$ cat src/rtl/sys_defs.sv
// Shared types for the attention datapath: score format, V vector,
// running-max row index and state encoding.
`ifndef MAX_SEQ_LENGTH
`define MAX_SEQ_LENGTH 8
`endif

package sys_defs;

   localparam int ROW_LEN   = `MAX_SEQ_LENGTH;
   localparam int ROW_IDX_W = (ROW_LEN > 1) ? $clog2(ROW_LEN) : 1;
   localparam int V_W       = 32;

   typedef logic signed [7:0]    EXPMUL_DIFF_IN_QT;
   typedef logic [V_W-1:0]       V_VECTOR_T;
   typedef logic [ROW_IDX_W-1:0] ROW_IDX_T;

   typedef enum logic {
      FIRST,
      ACCUM
   } RUNNING_MAX_STATE_T;

   localparam EXPMUL_DIFF_IN_QT Q_MIN = -8'sd128;
   localparam EXPMUL_DIFF_IN_QT Q_MAX = 8'sd127;

   typedef struct packed {
      EXPMUL_DIFF_IN_QT diff_s;
      EXPMUL_DIFF_IN_QT diff_m;
      V_VECTOR_T        v;
      logic             first;
      logic             last;
   } RM_OUT_T;

   function automatic EXPMUL_DIFF_IN_QT sat8(input logic signed [8:0] x);
      if (x < -9'sd128)
         return Q_MIN;
      else if (x > 9'sd127)
         return Q_MAX;
      else
         return x[7:0];
   endfunction

endpackage

$ cat src/rtl/skid_buffer.sv
// Two-entry skid buffer; ready toward the source is a pure register.
// Only built when RUNNING_MAX_SKID_EN is defined.
`ifdef RUNNING_MAX_SKID_EN
module skid_buffer #(
   parameter type T = logic [7:0]
) (
   input  logic clock,
   input  logic reset,
   input  logic in_vld,
   output logic in_rdy,
   input  T     in_data,
   output logic out_vld,
   input  logic out_rdy,
   output T     out_data
);

   T     main_q, main_d;
   T     skid_q, skid_d;
   logic main_vld_q, main_vld_d;
   logic skid_vld_q, skid_vld_d;
   logic rdy_q;
   logic in_fire;

   assign in_fire  = in_vld && rdy_q;
   assign in_rdy   = rdy_q;
   assign out_vld  = main_vld_q;
   assign out_data = main_q;

   // Refill main from skid first so order is kept; park input in skid on stall
   always_comb begin
      main_d     = main_q;
      main_vld_d = main_vld_q;
      skid_d     = skid_q;
      skid_vld_d = skid_vld_q;
      if (!main_vld_q || out_rdy) begin
         if (skid_vld_q) begin
            main_d     = skid_q;
            main_vld_d = 1'b1;
            skid_vld_d = 1'b0;
         end else begin
            main_vld_d = in_fire;
            if (in_fire)
               main_d = in_data;
         end
      end else if (in_fire) begin
         skid_d     = in_data;
         skid_vld_d = 1'b1;
      end
   end

   // Storage and registered ready (open exactly when skid will be empty)
   always_ff @(posedge clock or negedge reset) begin
      if (!reset) begin
         main_q     <= '0;
         skid_q     <= '0;
         main_vld_q <= 1'b0;
         skid_vld_q <= 1'b0;
         rdy_q      <= 1'b0;
      end else begin
         main_q     <= main_d;
         skid_q     <= skid_d;
         main_vld_q <= main_vld_d;
         skid_vld_q <= skid_vld_d;
         rdy_q      <= !skid_vld_d;
      end
   end

endmodule
`endif

$ cat src/rtl/running_max.sv
// Running row maximum for softmax: emits s-m_new and m_old-m_new per score.
// RUNNING_MAX_SKID_EN selects a registered-ready skid output stage.
module running_max
   import sys_defs::*;
(
   input  logic              clock,
   input  logic              reset,
   input  logic              vld_in,
   output logic              rdy_out,
   input  logic signed [7:0] s_in,
   input  logic [V_W-1:0]    v_in,
   input  logic              rdy_in,
   output logic              vld_out,
   output logic signed [7:0] diff_s_out,
   output logic signed [7:0] diff_m_out,
   output logic [V_W-1:0]    v_out,
   output logic              first_out,
   output logic              last_out
);

   RUNNING_MAX_STATE_T state_q, state_d;
   ROW_IDX_T           idx_q, idx_d;
   EXPMUL_DIFF_IN_QT   max_q, max_d;
   EXPMUL_DIFF_IN_QT   m_old, m_new;
   logic signed [8:0]  ds, dm;
   logic               is_first, is_last;
   logic               accept;
   RM_OUT_T            bundle;
   RM_OUT_T            out_b;

   assign accept = vld_in && rdy_out;

   // Max/diff datapath and row state machine next-state
   always_comb begin
      state_d  = state_q;
      idx_d    = idx_q;
      max_d    = max_q;
      is_first = (state_q == FIRST);
      is_last  = (idx_q == ROW_IDX_T'(ROW_LEN - 1));
      m_old    = is_first ? Q_MIN : max_q;
      m_new    = (s_in > m_old) ? s_in : m_old;
      ds       = {s_in[7], s_in} - {m_new[7], m_new};
      dm       = {m_old[7], m_old} - {m_new[7], m_new};
      bundle.diff_s = sat8(ds);
      bundle.diff_m = is_first ? Q_MIN : sat8(dm);
      bundle.v      = v_in;
      bundle.first  = is_first;
      bundle.last   = is_last;
      if (accept) begin
         max_d = m_new;
         if (is_last) begin
            state_d = FIRST;
            idx_d   = '0;
         end else begin
            state_d = ACCUM;
            idx_d   = idx_q + 1'b1;
         end
      end
   end

   // Row state, index and running max registers
   always_ff @(posedge clock or negedge reset) begin
      if (!reset) begin
         state_q <= FIRST;
         idx_q   <= '0;
         max_q   <= Q_MIN;
      end else begin
         state_q <= state_d;
         idx_q   <= idx_d;
         max_q   <= max_d;
      end
   end

`ifdef RUNNING_MAX_SKID_EN
   skid_buffer #(
      .T (RM_OUT_T)
   ) u_skid (
      .clock    (clock),
      .reset    (reset),
      .in_vld   (vld_in),
      .in_rdy   (rdy_out),
      .in_data  (bundle),
      .out_vld  (vld_out),
      .out_rdy  (rdy_in),
      .out_data (out_b)
   );
`else
   RM_OUT_T out_q;
   logic    vld_q;

   assign rdy_out = reset && (!vld_q || rdy_in);
   assign vld_out = vld_q;
   assign out_b   = out_q;

   // Single output register, refilled whenever empty or draining
   always_ff @(posedge clock or negedge reset) begin
      if (!reset) begin
         vld_q <= 1'b0;
         out_q <= '0;
      end else if (rdy_out) begin
         vld_q <= vld_in;
         if (accept)
            out_q <= bundle;
      end
   end
`endif

   assign diff_s_out = out_b.diff_s;
   assign diff_m_out = out_b.diff_m;
   assign v_out      = out_b.v;
   assign first_out  = out_b.first;
   assign last_out   = out_b.last;

endmodule

$ cat config.mk
export PLATFORM = asap7
export DESIGN_NAME = running_max
export DESIGN_NICKNAME = d
export VERILOG_FILES = /design/src/rtl/sys_defs.sv /design/src/rtl/skid_buffer.sv /design/src/rtl/running_max.sv
export SDC_FILE = /design/constraint.sdc
export NUM_CORES = 1
export LEC_CHECK = 0
export ABC_AREA = 0
export BUFFER_PORTS_ARGS = -buffer_cell BUFx4_ASAP7_75t_R
export CORE_ASPECT_RATIO = 0.9
export CORE_MARGIN = 1.5
export CORE_UTILIZATION = 23
export CORNER = TC
export DETAILED_ROUTE_END_ITERATION = 8
export PLACE_DENSITY = 0.47
export SYNTH_ARGS = -nofsm -noshare
export SYNTH_HDL_FRONTEND = slang
export SYNTH_HIERARCHICAL = 1
export SYNTH_MINIMUM_KEEP_SIZE = 0
export SYNTH_SLANG_ARGS = --single-unit
$ cat constraint.sdc
# times in ps, capacitances in fF
create_clock -name clock -period 1300 [get_ports clock]
set_input_delay 260 -clock clock [delete_from_list [all_inputs] [get_ports clock]]
set_output_delay 260 -clock clock [all_outputs]
set_load 1 [all_outputs]
$ cat asap7_excerpts/config.mk
# Some lines of asap7/config.mk
# The design's config.mk overrides what is set with ?=.
export DONT_USE_CELLS          = *x1p*_ASAP7* *xp*_ASAP7*
export DONT_USE_CELLS          += SDF* ICG*
export MIN_ROUTING_LAYER       ?= M2
export MIN_CLK_ROUTING_LAYER   ?= M4
export MAX_ROUTING_LAYER       ?= M7
$ cat asap7_excerpts/tech.lef
# Some lines of asap7/lef/asap7_tech_1x_201209.lef
LAYER M2
  TYPE ROUTING ;
  DIRECTION HORIZONTAL ;
  WIDTH 0.018 ;
  PITCH 0.045 0.036 ;
END M2
LAYER M3
  TYPE ROUTING ;
  DIRECTION VERTICAL ;
  PITCH 0.036 ;
  WIDTH 0.018 ;
END M3
LAYER M4
  TYPE ROUTING ;
  DIRECTION HORIZONTAL ;
  PITCH 0.048 ;
  WIDTH 0.024 ;
END M4
LAYER M5
  TYPE ROUTING ;
  DIRECTION VERTICAL ;
  PITCH 0.048 ;
  WIDTH 0.024 ;
END M5
LAYER M6
  TYPE ROUTING ;
  DIRECTION HORIZONTAL ;
  PITCH 0.064 ;
  WIDTH 0.032 ;
END M6
LAYER M7
  TYPE ROUTING ;
  DIRECTION VERTICAL ;
  PITCH 0.064 ;
  WIDTH 0.032 ;
  TYPE ROUTING ;
  DIRECTION VERTICAL ;
END M7
# Some lines of asap7/lef/asap7sc7p5t_28_R_1x_220121a.lef
SITE asap7sc7p5t
  CLASS CORE ;
  SIZE 0.054 BY 0.270 ;
END asap7sc7p5t
$ cat asap7_excerpts/setRC.tcl
# Some lines of asap7/setRC.tcl
# Resistance in kohm and capacitance in fF, per um of wire. Final timing uses extracted values instead.
set_layer_rc -layer M2 -resistance 4.62311E-02 -capacitance 1.84542E-01
set_layer_rc -layer M3 -resistance 3.63251E-02 -capacitance 1.53955E-01
set_layer_rc -layer M4 -resistance 2.03083E-02 -capacitance 1.89434E-01
set_layer_rc -layer M5 -resistance 1.93005E-02 -capacitance 1.71593E-01
set_layer_rc -layer M6 -resistance 1.18619E-02 -capacitance 1.76146E-01
set_layer_rc -layer M7 -resistance 1.25311E-02 -capacitance 1.47030E-01
set_wire_rc -signal -resistance 3.23151E-02 -capacitance 1.73323E-01
set_wire_rc -clock -resistance 5.13971E-02 -capacitance 1.44549E-01
$ cat asap7_excerpts/cells.lib
/* Excerpt of the cell library that the flow read, with its values unchanged. It holds, for a
   selection of cell families, the type with the most instances after synthesis (run 1). It also
   covers part of the worst setup path after layout (run 1). Delay tables are given for some arcs of
   that path. Of an arc's conditions, only those that set its delay on the path are kept. Further
   tables are examples, with their first few index points only. All files have the units and
   conditions of the first. Everything else is left out. */
/* asap7/lib/NLDM/asap7sc7p5t_AO_RVT_TT_nldm_211120.lib.gz */
library (asap7sc7p5t_AO_RVT_TT_nldm_211120) {
  delay_model : table_lookup;
  capacitive_load_unit (1,ff);
  leakage_power_unit : "1pW";
  time_unit : "1ps";
  voltage_unit : "1V";
  nom_temperature : 25;
  nom_voltage : 0.7;
  operating_conditions (PVT_0P7V_25C) {
    process : 1;
    temperature : 25;
    voltage : 0.7;
  }
  power_lut_template (power_template_7x7_x1) {
    variable_1 : input_transition_time;
    variable_2 : total_output_net_capacitance;
  }
  cell (AO21x1_ASAP7_75t_R) {
    area : 0.08748;
    leakage_power () {
      value : 121.333;
    }
    pin (Y) {
      direction : output;
      function : "(A1 * A2) + (B)";
      max_capacitance : 46.08;
      internal_power () {
        related_pin : "B";
        when : "(!A1 * !A2)";
        rise_power (power_template_7x7_x1) {
          index_1 ("5, 10");
          index_2 ("0.72, 1.44");
          values ( \
            "0.101072, 0.105126", \
            "0.096912, 0.100737" \
          );
        }
      }
    }
    pin (A1) {
      direction : input;
      capacitance : 0.556025;
    }
    pin (A2) {
      direction : input;
      capacitance : 0.57002;
    }
    pin (B) {
      direction : input;
      capacitance : 0.570737;
    }
  }
}
/* asap7/lib/NLDM/asap7sc7p5t_INVBUF_RVT_TT_nldm_220122.lib.gz */
library (asap7sc7p5t_INVBUF_RVT_TT_nldm_211120) {
  lu_table_template (delay_template_7x7_x1) {
    variable_1 : input_net_transition;
    variable_2 : total_output_net_capacitance;
  }
  cell (BUFx4_ASAP7_75t_R) {
    area : 0.10206;
    pin (Y) {
      direction : output;
      function : "A";
      max_capacitance : 184.32;
      timing () {
        related_pin : "A";
        timing_sense : positive_unate;
        timing_type : combinational;
        cell_rise (delay_template_7x7_x1) {
          index_1 ("5, 10, 20, 40, 80, 160, 320");
          index_2 ("2.88, 5.76, 11.52, 23.04, 46.08, 92.16, 184.32");
          values ( \
            "23.7587, 27.5835, 34.109, 46.0553, 69.2477, 115.287, 207.132", \
            "25.4088, 29.4016, 35.8348, 47.7925, 71.0026, 117.017, 208.998", \
            "28.9771, 32.7854, 39.2986, 51.2578, 74.4463, 120.468, 212.361", \
            "35.6106, 39.4194, 45.9622, 57.8366, 80.9503, 126.823, 218.753", \
            "45.6689, 49.6695, 56.3117, 68.2579, 91.2404, 137.248, 229.125", \
            "59.2667, 63.6185, 70.3686, 82.6114, 105.562, 151.419, 242.973", \
            "76.7032, 81.6944, 89.2514, 101.57, 124.54, 170.265, 262.29" \
          );
        }
      }
    }
    pin (A) {
      direction : input;
      capacitance : 0.538751;
    }
  }
  cell (INVx1_ASAP7_75t_R) {
    area : 0.04374;
    leakage_power () {
      value : 51.1588;
    }
    pin (Y) {
      direction : output;
      function : "!A";
      max_capacitance : 46.08;
    }
    pin (A) {
      direction : input;
      capacitance : 0.619928;
    }
  }
}
/* asap7/lib/NLDM/asap7sc7p5t_OA_RVT_TT_nldm_211120.lib.gz */
library (asap7sc7p5t_OA_RVT_TT_nldm_211120) {
  lu_table_template (delay_template_7x7_x1) {
    variable_1 : input_net_transition;
    variable_2 : total_output_net_capacitance;
  }
  cell (OA21x2_ASAP7_75t_R) {
    area : 0.10206;
    pin (Y) {
      direction : output;
      function : "(A1 * B) + (A2 * B)";
      max_capacitance : 92.16;
      timing () {
        related_pin : "B";
        timing_sense : positive_unate;
        timing_type : combinational;
        when : "(A1 * !A2)";
        cell_rise (delay_template_7x7_x1) {
          index_1 ("5, 10, 20, 40, 80, 160, 320");
          index_2 ("1.44, 2.88, 5.76, 11.52, 23.04, 46.08, 92.16");
          values ( \
            "21.7928, 25.4705, 31.8497, 43.6419, 66.6094, 112.272, 203.448", \
            "22.9436, 26.6196, 33.0126, 44.8115, 67.7867, 113.45, 204.626", \
            "25.2324, 28.9025, 35.2839, 47.0827, 70.0692, 115.737, 206.917", \
            "29.2952, 33.0099, 39.4472, 51.2875, 74.2873, 119.955, 211.137", \
            "35.3927, 39.2085, 45.718, 57.6294, 80.7269, 126.425, 217.599", \
            "43.9124, 47.909, 54.5765, 66.5786, 89.7647, 135.739, 226.766", \
            "55.1543, 59.5648, 66.5564, 78.8002, 101.9, 147.681, 239.123" \
          );
        }
      }
    }
    pin (A1) {
      direction : input;
      capacitance : 0.554684;
    }
    pin (A2) {
      direction : input;
      capacitance : 0.584891;
    }
    pin (B) {
      direction : input;
      capacitance : 0.572654;
    }
  }
}
/* asap7/lib/NLDM/asap7sc7p5t_SEQ_RVT_TT_nldm_220123.lib */
library (asap7sc7p5t_SEQ_RVT_TT_nldm_220123) {
  power_lut_template (passive_power_template_7x1) {
    variable_1 : input_transition_time;
  }
  cell (DFFASRHQNx1_ASAP7_75t_R) {
    area : 0.37908;
    leakage_power () {
      value : 288.555;
    }
    pin (QN) {
      direction : output;
      function : "IQN";
      max_capacitance : 46.08;
    }
    pin (CLK) {
      direction : input;
      capacitance : 0.462899;
      internal_power () {
        when : "(!D * !RESETN * !SETN * !QN)";
        rise_power (passive_power_template_7x1) {
          index_1 ("5, 10, 20");
          values ( \
            "0.267014, 0.264108, 0.259228" \
          );
        }
      }
    }
    pin (D) {
      direction : input;
      capacitance : 0.561679;
    }
    pin (RESETN) {
      direction : input;
      capacitance : 0.73979;
    }
    pin (SETN) {
      direction : input;
      capacitance : 1.07945;
    }
    ff (IQN,IQNN) {
      clear : "!SETN";
      clocked_on : "CLK";
      next_state : "!D";
      preset : "!RESETN";
    }
  }
}
# Cells and area after synthesis (run 1), for the excerpt's cell types

Cells by type:

| cell type        | number | total area (sq um) |
|---|---|---|
| INVx1            | 68     | 2.974 |
| DFFASRHQNx1      | 63     | 23.882 |
| AO21x1           | 44     | 3.849 |
| OA21x2           | 11     | 1.123 |
| other types (28) | 187    | 20.689 |
| all cells        | 373    | 52.517 |

# Slew, load and delay along the final worst setup path (run 1)

Loads are pin plus wire capacitance. Wire resistance can move a delay away from a plain table lookup.

Kind: input port to output port
Input arrival: 260.0 ps

Arcs:

| cell type | pins   | edge in and out | wire delay to the input (ps) | input slew (ps) | load capacitance (fF) | cell delay (ps) |
|---|---|---|---|---|---|---|
| BUFx4     | A to Y | rise to rise    | 0.1                          | 0.2             | 56.91                 | 51.6 |
| OA21x2    | B to Y | rise to rise    | 51.0                         | 210.0           | 27.75                 | 100.2 |
| BUFx4     | A to Y | rise to rise    | 1.0                          | 136.7           | 1.30                  | 53.0 |

Arrival: 516.9 ps
Required time: 1040.0 ps
Setup slack: 523.1 ps

==> results of run 1 <==
[metrics by stage]
step	hold slack (ps)	util (%)	power (uW)	instance area [um^2]	worst slack [ps]
after floorplan	54.8	-	205	55.2	696
after global placement	56.8	29.5	238	65.8	540
after detailed placement	56.8	29.5	239	65.8	540
after CTS	56.4	30.3	282	67.5	541
after global routing	56.8	30.3	292	67.5	526
final	56.1	30.3	279	67.5	523
[worst register-to-register path, delay by kind of cell, from the launching register on]
kind | cells | stage delay (ps)
AND/OR/NAND/NOR | 4 | 162
adder cells (fa/ha/maj) | 2 | 70
flip-flops | 1 | 108
buffers and inverters | 1 | 31
AO/OA/AOI/OAI | 3 | 91
XOR/XNOR | 1 | 33
[state kept, by name (all words and copies together) (netlist names)]
signal / count
diff_m_out: 8
diff_s_out: 8
first_out: 1
idx_q: 3
last_out: 1
max_q: 8
state_q: 1
v_out: 32
vld_out: 1
[worst max-delay path by stage]
stage           start      end  slack, ps
6_report        reset  rdy_out        523
4_1_cts         reset  rdy_out        541
3_3_place_gp    reset  rdy_out        540
5_1_grt         reset  rdy_out        526
3_5_place_dp    reset  rdy_out        540
2_1_floorplan  rdy_in  rdy_out        696
[cell usage after synthesis, drive strengths merged (9+ instances only)]
master,count
AO21,44
XNOR2,13
OR3,9
AND3,37
AO32,16
OAI21,10
BUF,26
MAJ,10
INV,68
OA21,11
AND2,9
OR2,10
DFFASRHQN,63
AOI21,9
[cells by family (layout without fill, tap and decap cells)]
family	count (synthesis)	count (layout)	share of synthesized area, %
buf+inv	94	180	9.99
fa+ha+maj	11	11	2.89
xor+xnor	21	21	6.41
other cells	1	63	0.0833
flops	63	63	45.5
compound gates	104	104	21.5
simple gates	79	79	13.7
[per-layer routing]
layer	vias up	track usage, %
M1	1462	-
M2	2095	10.8
M3	171	8.29
M4	67	1.90
M5	0	1.95
M6	0	0
M7	-	0
[cell type report]
type	count	share of cell area [%]
clock buffers	11	1.92
clock inverters	5	0.712
inverters	68	4.40
multi-input cells	215	34.6
flip-flops and latches	63	35.4
well taps	104	4.49
tie cells	63	4.08
repair buffers	96	14.5
[power by group]
group	leakage [uW]	switching [uW]	internal (uW)
combinational	0.0335	67.7	81.4
clock	0.00221	23.5	20.3
sequential	0.0106	12.4	73.7
==> key figures, run 1 <==
Outcome
  • Status: complete, no violations

Detailed routing
  • Routed Antenna Nets: 0
  • M3 wire len: around 550 um
  • Pre-antenna DRT Iters: 4
  • Vias per inst: slightly above 6
  • Drt initial violations: 40
  • Max layer used: M5
  • Vias: 3795
  • Drt drc: 0
  • Wirelength per Cell: 1.98 um
  • Final wirelength: 1.24 mm
  • WL M4: 93 um
  • Wl on M2: 530 um

Die
  • Die ar.: roughly 330 um^2
  • CORE AREA: 223 um^2
  • # IOs: 96
  • Row count: 52
  • Die height: 17.3 um
  • Starting density of the core: 23.6%
  • Die Span X: 18.9 um

Critical path
  • Worst R2R Start: state_q
  • Slowest stage delay, CP: ~100 ps
  • Critical Path Fanout Max: 64
  • WP buf/inv: 2
  • Cell at the slowest stage of the critical path: OA21x2
  • Worst Path Required: 1040 ps
  • Crit. End Element: primary output
  • R2r worst-path depth: 11
  • Crit path max-delay family: buffers and inverters
  • Worst path depth: 3
  • Most frequent CP cell: BUFx4
  • Crit-path cells: BUFx4 > OA21x2 > BUFx4
  • Worst R2R Setup Slack: approximately 800 ps
  • RR Endpoint: diff_m_out[5]
  • Setup crit start kind: input pin
  • Crit Path Category: input pin to primary output
  • Critical path arrival: 517 ps

STA
  • RSZ-0062 raised after global routing: no
  • Final worst-path cycle share: 59.8%
  • Final hold viol count: 0
  • Clock Skews: 4.45 ps
  • Fmax: 1.29 GHz
  • Final slew viol count: 0
  • Min Tclk post-route: slightly below 800 ps
  • Measured slew at the worst slew-check pin: ~220 ps
  • Slew HR: 31.4%
  • Final setup fails: 0
  • Final TNS setup: 0 ps

Worst hold path
  • Hold Path End: diff_s_out[6]
  • Path type of the worst min-delay path: flop to flop
  • Hold depth: 1
  • HP Start: diff_s_out[6]

Global routing
  • GRT Util Overall: 4.64%
  • Largest net degree at the start of global routing: 65
  • Grt ovf: 0
  • Vias in the first global route: 3650
  • First-pass GRT wire length: 1.94 mm

Logic synthesis
  • Share of the yosys chip area belonging to registers: 45.5%
  • Synth Register Bits: 63
  • Avg Synthesized Cell Area: around 0.14 um^2
  • Post-synth top area share: between 40% and 50%
  • Post-synthesis cell count: 373
  • Post-synth top area cell: DFFASRHQNx1
  • Largest cells by area after synthesis: DFFASRHQNx1 (45%), AO21x1 (7.3%), AND3x1 (6.2%), INVx1 (5.7%), XNOR2x2 (4.0%)
  • Most common flop cell mapped by yosys: DFFASRHQNx1
  • Synth cell types: 32
  • Yosys warning total: 32
  • Async S/R FF share, synth: 100%
  • Post-synthesis cell area: 52.5 um^2

Final layout
  • Seq. cell area: 23.9 um^2
  • Share of post-route cells with drive strength above 1: between 30% and 40%
  • Fill cells: 1068
  • # diodes: 0
  • Commonest cells after routing, fill and taps aside: BUFx4 (104), INVx1 (68), DFFASRHQNx1 (63), TIEHIx1 (63), AO21x1 (44)
  • Layout Cells excl Fill: 625
  • Commonest non-fill, non-tap cell in the layout: BUFx4
  • Multi-input logic area: 23.3 um^2
  • Syn-to-layout area delta: 28.6%
  • Final #Nets: ~560

Clock tree
  • Post-CTS Resized: 0
  • Setup Fix Bufs, Post-CTS: 0
  • Skew-Pair Late Insertion Delay: 64 ps
  • Max H-tree Level: 3
  • Clk slew on worst S/H paths: 22 ps
  • CTS sink cnt: 63
  • CTS tree: done
  • Root buffer cell: BUFx4
  • Total CTS buffers: 9
  • Hold buffers post-CTS: 0
  • Max clock buf depth: 2

Placement
  • RD Place Congestion: 0.532
  • # placed instances: 609
  • Port bufs: 95
  • HPWL reported at the end of detailed placement: about 940 um

Power
  • Worst ir drop on vdd: around 0.84 mV
  • Leak: 0.0462 uW
  • Power per cell area: about 4100 nW/um^2

Flow run
  • Max Cap Viol: 0
Note: power is estimated with default switching activity, not from simulation.
==> run 2: changes to the inputs <==
- PLACE_DENSITY: 0.47 -> 0.49
- clock period: 1300 -> 640 ps (I/O delays scaled with it)
==> run 2 against run 1 <==
Against the previous run:
- register-to-register slack got worse by 650 ps
- total power grew 100%
- clock skew decreased by 0.056 ps
- design area barely moved
- non-clock buffer count up 2
- flip-flop and latch count is the same
- wire length is 1.9% higher
- combinational power rose by 110%
- clock power increased by 89%
- sequential share of layout area hardly changed
- global-route usage about the same
- first-iteration DRC count grew 150%
- critical endpoint is now diff_m_out[5]
- largest power group unchanged
==> key figures, run 2 (same netlist as run 1, synthesis figures left out) <==
Global routing
  • Largest net degree at the start of global routing: 39 (-40%)
  • GRT Util Overall: 4.69% (+0.043 points)
  • Grt ovf: 0 (unchanged)
  • Vias in the first global route: 3583 (-1.8%)
  • First-pass GRT wire length: 1.96 mm (+1.1%)

Critical path
  • Crit Path Category: flop to flop
  • Worst Path Required: 686 ps (-354 ps)
  • Slowest stage delay, CP: 108 ps (+7 ps)
  • Cell at the slowest stage of the critical path: DFFASRHQNx1
  • Crit. End Element: flop
  • Setup crit start kind: flop
  • Most frequent CP cell: OR2x4
  • Crit path max-delay family: simple AND/OR/NAND/NOR gates
  • Critical Path Fanout Max: 15 (-77%)
  • WP buf/inv: 1 (-1)
  • Critical path arrival: 553 ps (+36 ps)
  • Crit-path cells: OR2x4 > FAx1 > INVx1 > OA31x2 > NAND3x1 > OR4x1 > AO21x1 > MAJx2 > OR2x4 > XOR2x2 > AO32x1

Clock tree
  • Total CTS buffers: 9 (unchanged)
  • Hold buffers post-CTS: 0 (unchanged)
  • Skew-Pair Late Insertion Delay: 64 ps (about the same)
  • Clk slew on worst S/H paths: 24 ps (+2 ps)
  • CTS tree: done
  • Max H-tree Level: 3 (unchanged)
  • Post-CTS Resized: 0 (unchanged)
  • CTS sink cnt: 63 (unchanged)
  • Setup Fix Bufs, Post-CTS: 0 (unchanged)
  • Max clock buf depth: 2 (unchanged)
  • Root buffer cell: BUFx4

STA
  • Fmax: approximately 2.0 GHz
  • Slew HR: 54.2% (+23 points)
  • Final TNS setup: 0 ps (unchanged)
  • Final slew viol count: 0 (unchanged)
  • Min Hold Slack: 56.2 ps (+0.102 ps)
  • Final setup fails: 0 (unchanged)
  • Final hold viol count: 0 (unchanged)
  • Min Tclk post-route: ~510 ps
  • RSZ-0062 raised after global routing: no
  • Clock Skews: 4.39 ps (-0.0555 ps)
  • Measured slew at the worst slew-check pin: 146 ps (-73.0 ps)
  • Final worst-path cycle share: 79.2%

Final layout
  • Max FFs per register: 32 (unchanged)
  • # diodes: 0 (unchanged)
  • Commonest cells after routing, fill and taps aside: BUFx4 (104), INVx1 (68), DFFASRHQNx1 (63), TIEHIx1 (63), AO21x1 (44)
  • Syn-to-layout area delta: 28.7% (about the same)
  • Fill cells: 1070 (+0.19%)
  • Share of post-route cells with drive strength above 1: 34.6% (+0.25 points)
  • Seq. cell area: 23.9 um^2 (unchanged)
  • Multi-input logic area: 23.3 um^2 (unchanged)
  • Commonest non-fill, non-tap cell in the layout: BUFx4
  • Final #Nets: 563 (+0.36%)
  • Core Util, Final: 30.3% (about the same)

Die
  • Die ar.: 328 um^2 (unchanged)
  • # IOs: 96 (unchanged)
  • Starting density of the core: 23.6% (unchanged)
  • Die height: 17.3 um (unchanged)
  • CORE AREA: 223 um^2 (unchanged)
  • Die Span X: 18.9 um (unchanged)
  • Row count: 52 (unchanged)

Power
  • Final Total Pwr: 564 uW (+100%)
  • Comb pwr share: 54.4% (+1.0 points)
  • Switching Power: 213 uW (+110%)
  • Power per cell area: 8340 nW/um^2 (+100%)
  • Worst ir drop on vdd: 1.76 mV (+110%)
  • Sw Ratio: 37.7% (+0.58 points)
  • Clock share of power: 14.7% (-1.0 points)
  • Leak: 0.0462 uW (about the same)
  • Reg power frac: 30.9% (about the same)
  • Internal power: 351 uW (+100%)

Detailed routing
  • WL M4: 105 um (+13%)
  • Wirelength per Cell: 2.02 um (+1.6%)
  • Drt drc: 0 (unchanged)
  • Drt initial violations: 98 (+150%)
  • Final wirelength: 1.26 mm (+1.9%)
  • Routed Antenna Nets: 0 (unchanged)
  • M3 wire len: 547 um (-0.91%)
  • Wl on M2: 540 um (+1.9%)
  • Pre-antenna DRT Iters: 4 (unchanged)
  • Vias per inst: 6.16 (+1.5%)
  • Vias: 3865 (+1.8%)

Worst hold path
  • Path type of the worst min-delay path: flop to flop

Placement
  • Port bufs: 95 (unchanged)
  • HPWL reported at the end of detailed placement: 968 um (+2.4%)
  • RD Place Congestion: 0.545 (+2.3%)

Outcome
  • Status: complete, no violations

Flow run
  • Max Cap Viol: 0 (unchanged)
==> run 2: changes by cell type in the layout (fill, tap and decap cells not counted) <==
cell	change
BUFx3	+2
BUFx10	-1
INVx3	+1
INVx4	+1
INVx5	-1
==> run 2: power groups by stage <==
stage | clock (uW) | combinational, uW | sequential, uW
5_1_grt | 89.9 | 324 | 177
3_3_place_gp | 0 | 308 | 178
6_report | 82.9 | 307 | 174
2_1_floorplan | 0 | 243 | 173
3_5_place_dp | 0 | 310 | 178
4_1_cts | 86.1 | 310 | 175
==> run 2: layout make-up <==
cell class | count | share of cell area [%]
clock inverters | 6 | 0.798
multi-input cells | 215 | 34.5
clock buffers | 10 | 1.62
inverters | 68 | 4.40
tie cells | 63 | 4.08
repair buffers | 98 | 14.7
flip-flops and latches | 63 | 35.3
well taps | 104 | 4.49
==> run 2: path summary, 6_finish.rpt <==
| path | cells past startpoint | slack (ps) | startpoint | to |
|---|---|---|---|---|
| worst max-delay path | 11 | 133 | state_q | diff_m_out[5] |
| worst min-delay path | 1 | 56 | last_out | last_out |
| worst max register to register | 11 | 133 | state_q | diff_m_out[5] |
| worst min register to register | 1 | 56 | last_out | last_out |
| max in group asynchronous | 2 | 440 | reset | max_q[7] |
| min in group asynchronous | 1 | 69 | reset | max_q[2] |
==> run 2: layer usage <==
layer	track usage, %	part of all wire, %	vias to the layer above
M1	-	-	1467
M2	11.0	43	2126
M3	8.14	43	203
M4	2.19	8.3	69
M5	1.79	5.5	0
M6	0	0	0
M7	0	0	-
==> run 2: through the flow <==
step                worst slack, ps  instances  area [um^2]
floorplan                       171        435         55.2
global placement                124        611         65.9
detailed placement              120        611         65.9
CTS                             133        627         67.6
global route                    118        627         67.6
finish                          133        627         67.6
==> run 3: changes to the inputs <==
- clock period: 640 -> 416 ps (I/O delays scaled with it)
==> run 3 against run 2 <==
Against the previous run:
- combinational power up 69%
- highest routed layer unchanged
- register-to-register slack worse by 130 ps
- wire length up 4.2%
- clock skew up 0.10 ps
- sequential power up 52%
- critical path type unchanged
- utilization up 1.0 points
- flip-flop and latch count unchanged
- via count up 3.3%
- non-clock buffer count up 18
- first-iteration DRC count unchanged
- critical path depth up 2
==> key figures, run 3 (same netlist as run 1, synthesis figures left out) <==
Clock tree
  • Max clock buf depth: 2 (unchanged)
  • CTS tree: done
  • Skew-Pair Late Insertion Delay: 64 ps (about the same)
  • Root buffer cell: BUFx4
  • Total CTS buffers: 9 (unchanged)
  • Clk slew on worst S/H paths: 24 ps (about the same)
  • CTS sink cnt: 63 (unchanged)
  • Max H-tree Level: 3 (unchanged)

Placement
  • # placed instances: 620 (+1.5%)
  • HPWL reported at the end of detailed placement: 992 um (+2.5%)
  • RD Place Congestion: 0.520 (-4.5%)
  • Port bufs: 95 (unchanged)

STA
  • Min Hold Slack: 48.8 ps (-7.32 ps)
  • Final setup fails: 0 (unchanged)
  • Min Tclk post-route: 409 ps (-98.1 ps)
  • Final worst-path cycle share: 98.3% (+19 points)
  • Final slew viol count: 0 (unchanged)
  • Clock Skews: 4.50 ps (+0.105 ps)
  • Fmax: 2.44 GHz (+24%)
  • RSZ-0062 raised after global routing: yes
  • Final hold viol count: 0 (unchanged)
  • Measured slew at the worst slew-check pin: 121 ps (-25.7 ps)
  • Slew HR: 62.2% (+8.0 points)

Die
  • # IOs: 96 (unchanged)
  • Die ar.: 328 um^2 (unchanged)
  • Die Span X: 18.9 um (unchanged)
  • CORE AREA: 223 um^2 (unchanged)
  • Starting density of the core: 23.6% (unchanged)
  • Row count: 52 (unchanged)
  • Die height: 17.3 um (unchanged)

Critical path
  • Crit path max-delay family: compound AO/OA/AOI/OAI gates
  • Setup crit start kind: flop
  • Critical path arrival: 466 ps (-87 ps)
  • Crit Path Category: flop to flop
  • Crit. End Element: flop
  • Crit-path cells: BUFx6f > OR3x1 > FAx1 > INVx1 > AO221x2 > NAND3x1 > OR4x1 > AO21x1 > MAJx2 > BUFx6f > OR3x1 > AO21x1 > AO32x1
  • Slowest stage delay, CP: 65 ps (-42 ps)
  • Critical Path Fanout Max: 6 (-9)
  • Cell at the slowest stage of the critical path: DFFASRHQNx1
  • Worst Path Required: 473 ps (-213 ps)
  • WP buf/inv: 3 (+2)

Detailed routing
  • Wirelength per Cell: 2.04 um (+1.3%)
  • WL M4: 107 um (+1.9%)
  • Drt initial violations: 98 (unchanged)
  • Final wirelength: 1.32 mm (+4.2%)
  • Vias: 3994 (+3.3%)
  • Pre-antenna DRT Iters: 2 (-2)
  • M3 wire len: 569 um (+4.0%)
  • Routed Antenna Nets: 0 (unchanged)
  • Drt drc: 0 (unchanged)
  • Wl on M2: 566 um (+4.8%)
  • Vias per inst: 6.19 (+0.45%)

Final layout
  • Commonest non-fill, non-tap cell in the layout: BUFx4
  • Max FFs per register: 32 (unchanged)
  • # diodes: 0 (unchanged)
  • Share of post-route cells with drive strength above 1: 37.2% (+2.5 points)
  • Commonest cells after routing, fill and taps aside: BUFx4 (104), INVx1 (68), DFFASRHQNx1 (63), TIEHIx1 (63), AO21x1 (43)
  • Syn-to-layout area delta: 33.0%
  • Final #Nets: 581 (+3.2%)
  • Layout Cells excl Fill: 645 (+2.9%)

Global routing
  • GRT Util Overall: 4.82% (+0.14 points)
  • First-pass GRT wire length: 2.01 mm (+2.6%)
  • Largest net degree at the start of global routing: 64 (+64%)
  • Vias in the first global route: 3611 (+0.78%)
  • Grt ovf: 0 (unchanged)

Flow run
  • Max Cap Viol: 0 (unchanged)

Power
  • Final Total Pwr: 924 uW (+64%)
  • Leak: 0.0494 uW (+6.9%)
  • Worst ir drop on vdd: 2.74 mV (+56%)
  • Power per cell area: 13200 nW/um^2 (+59%)

Outcome
  • Status: complete, no violations

Worst hold path
  • Path type of the worst min-delay path: input pin to flop
## run 3: changes by cell type in the layout (fill, tap and decap cells not counted), moves of 2 or more
cell | previous run | this run
BUFx6f | 0 | 3
BUFx3 | 3 | 17
OR2x6 | 0 | 2
BUFx10 | 0 | 2
OR2x4 | 3 | 1
## run 3: where the power goes
part / leakage, uW / switching [uW] / internal, uW
Combinational: 0.0367 / 230 / 289
Sequential: 0.0106 / 35.0 / 230
Clock: 0.00221 / 75.0 / 64.9
## run 3: final cells by class
class	instances	area, um^2
Tie cell	63	2.76
Tap cell	104	3.03
Fill cell	1042	153
Timing Repair Buffer	116	11.7
Sequential cell	63	23.9
Clock buffer	11	1.33
Inverter	68	2.97
Clock inverter	5	0.656
Multi-Input combinational cell	215	23.5
## run 3: final timing paths
kind                            cells past startpoint  startpoint            end  slack [ps]
worst max-delay path                               13     state_q  diff_m_out[3]           7
worst min-delay path                                2     s_in[0]       max_q[0]          49
worst max register to register                     13     state_q  diff_m_out[3]           7
worst min register to register                      1    last_out       last_out          56
max in group asynchronous                           2       reset       max_q[7]         301
min in group asynchronous                           2       reset       max_q[0]          50
## run 3: through the flow
stage	TNS, ps	util (%)	cell area [um^2]	setup WS [ps]
finish	0	31.3	69.9	6.92
global route	-76.8	31.3	69.9	-9.87
CTS	0	31.0	69.2	0.796
detailed placement	-87.4	30.1	67.0	-14.8
global placement	-58.2	30.1	67.0	-12.4
floorplan	-160	-	55.4	-23.0
## run 3: what timing repair did
item | in CTS | in global routing
setup buffers | 1 | 7
pin swaps | 1 | 14
resized for setup | 0 | 1
gates cloned | 1 | 0
endpoints found under the setup margin | 2 | 13
hold buffers | 0 | 0
hold endpoints to repair | 0 | 0
## run 3: per-layer routing
layer	share of wire, %	GRT usage, %	vias to the layer above
M4	8.1	1.97	70
M1	-	-	1502
M5	5.6	2.05	0
M3	43	8.52	227
M2	43	11.3	2195
M7	0	0	-
M6	0	0	0
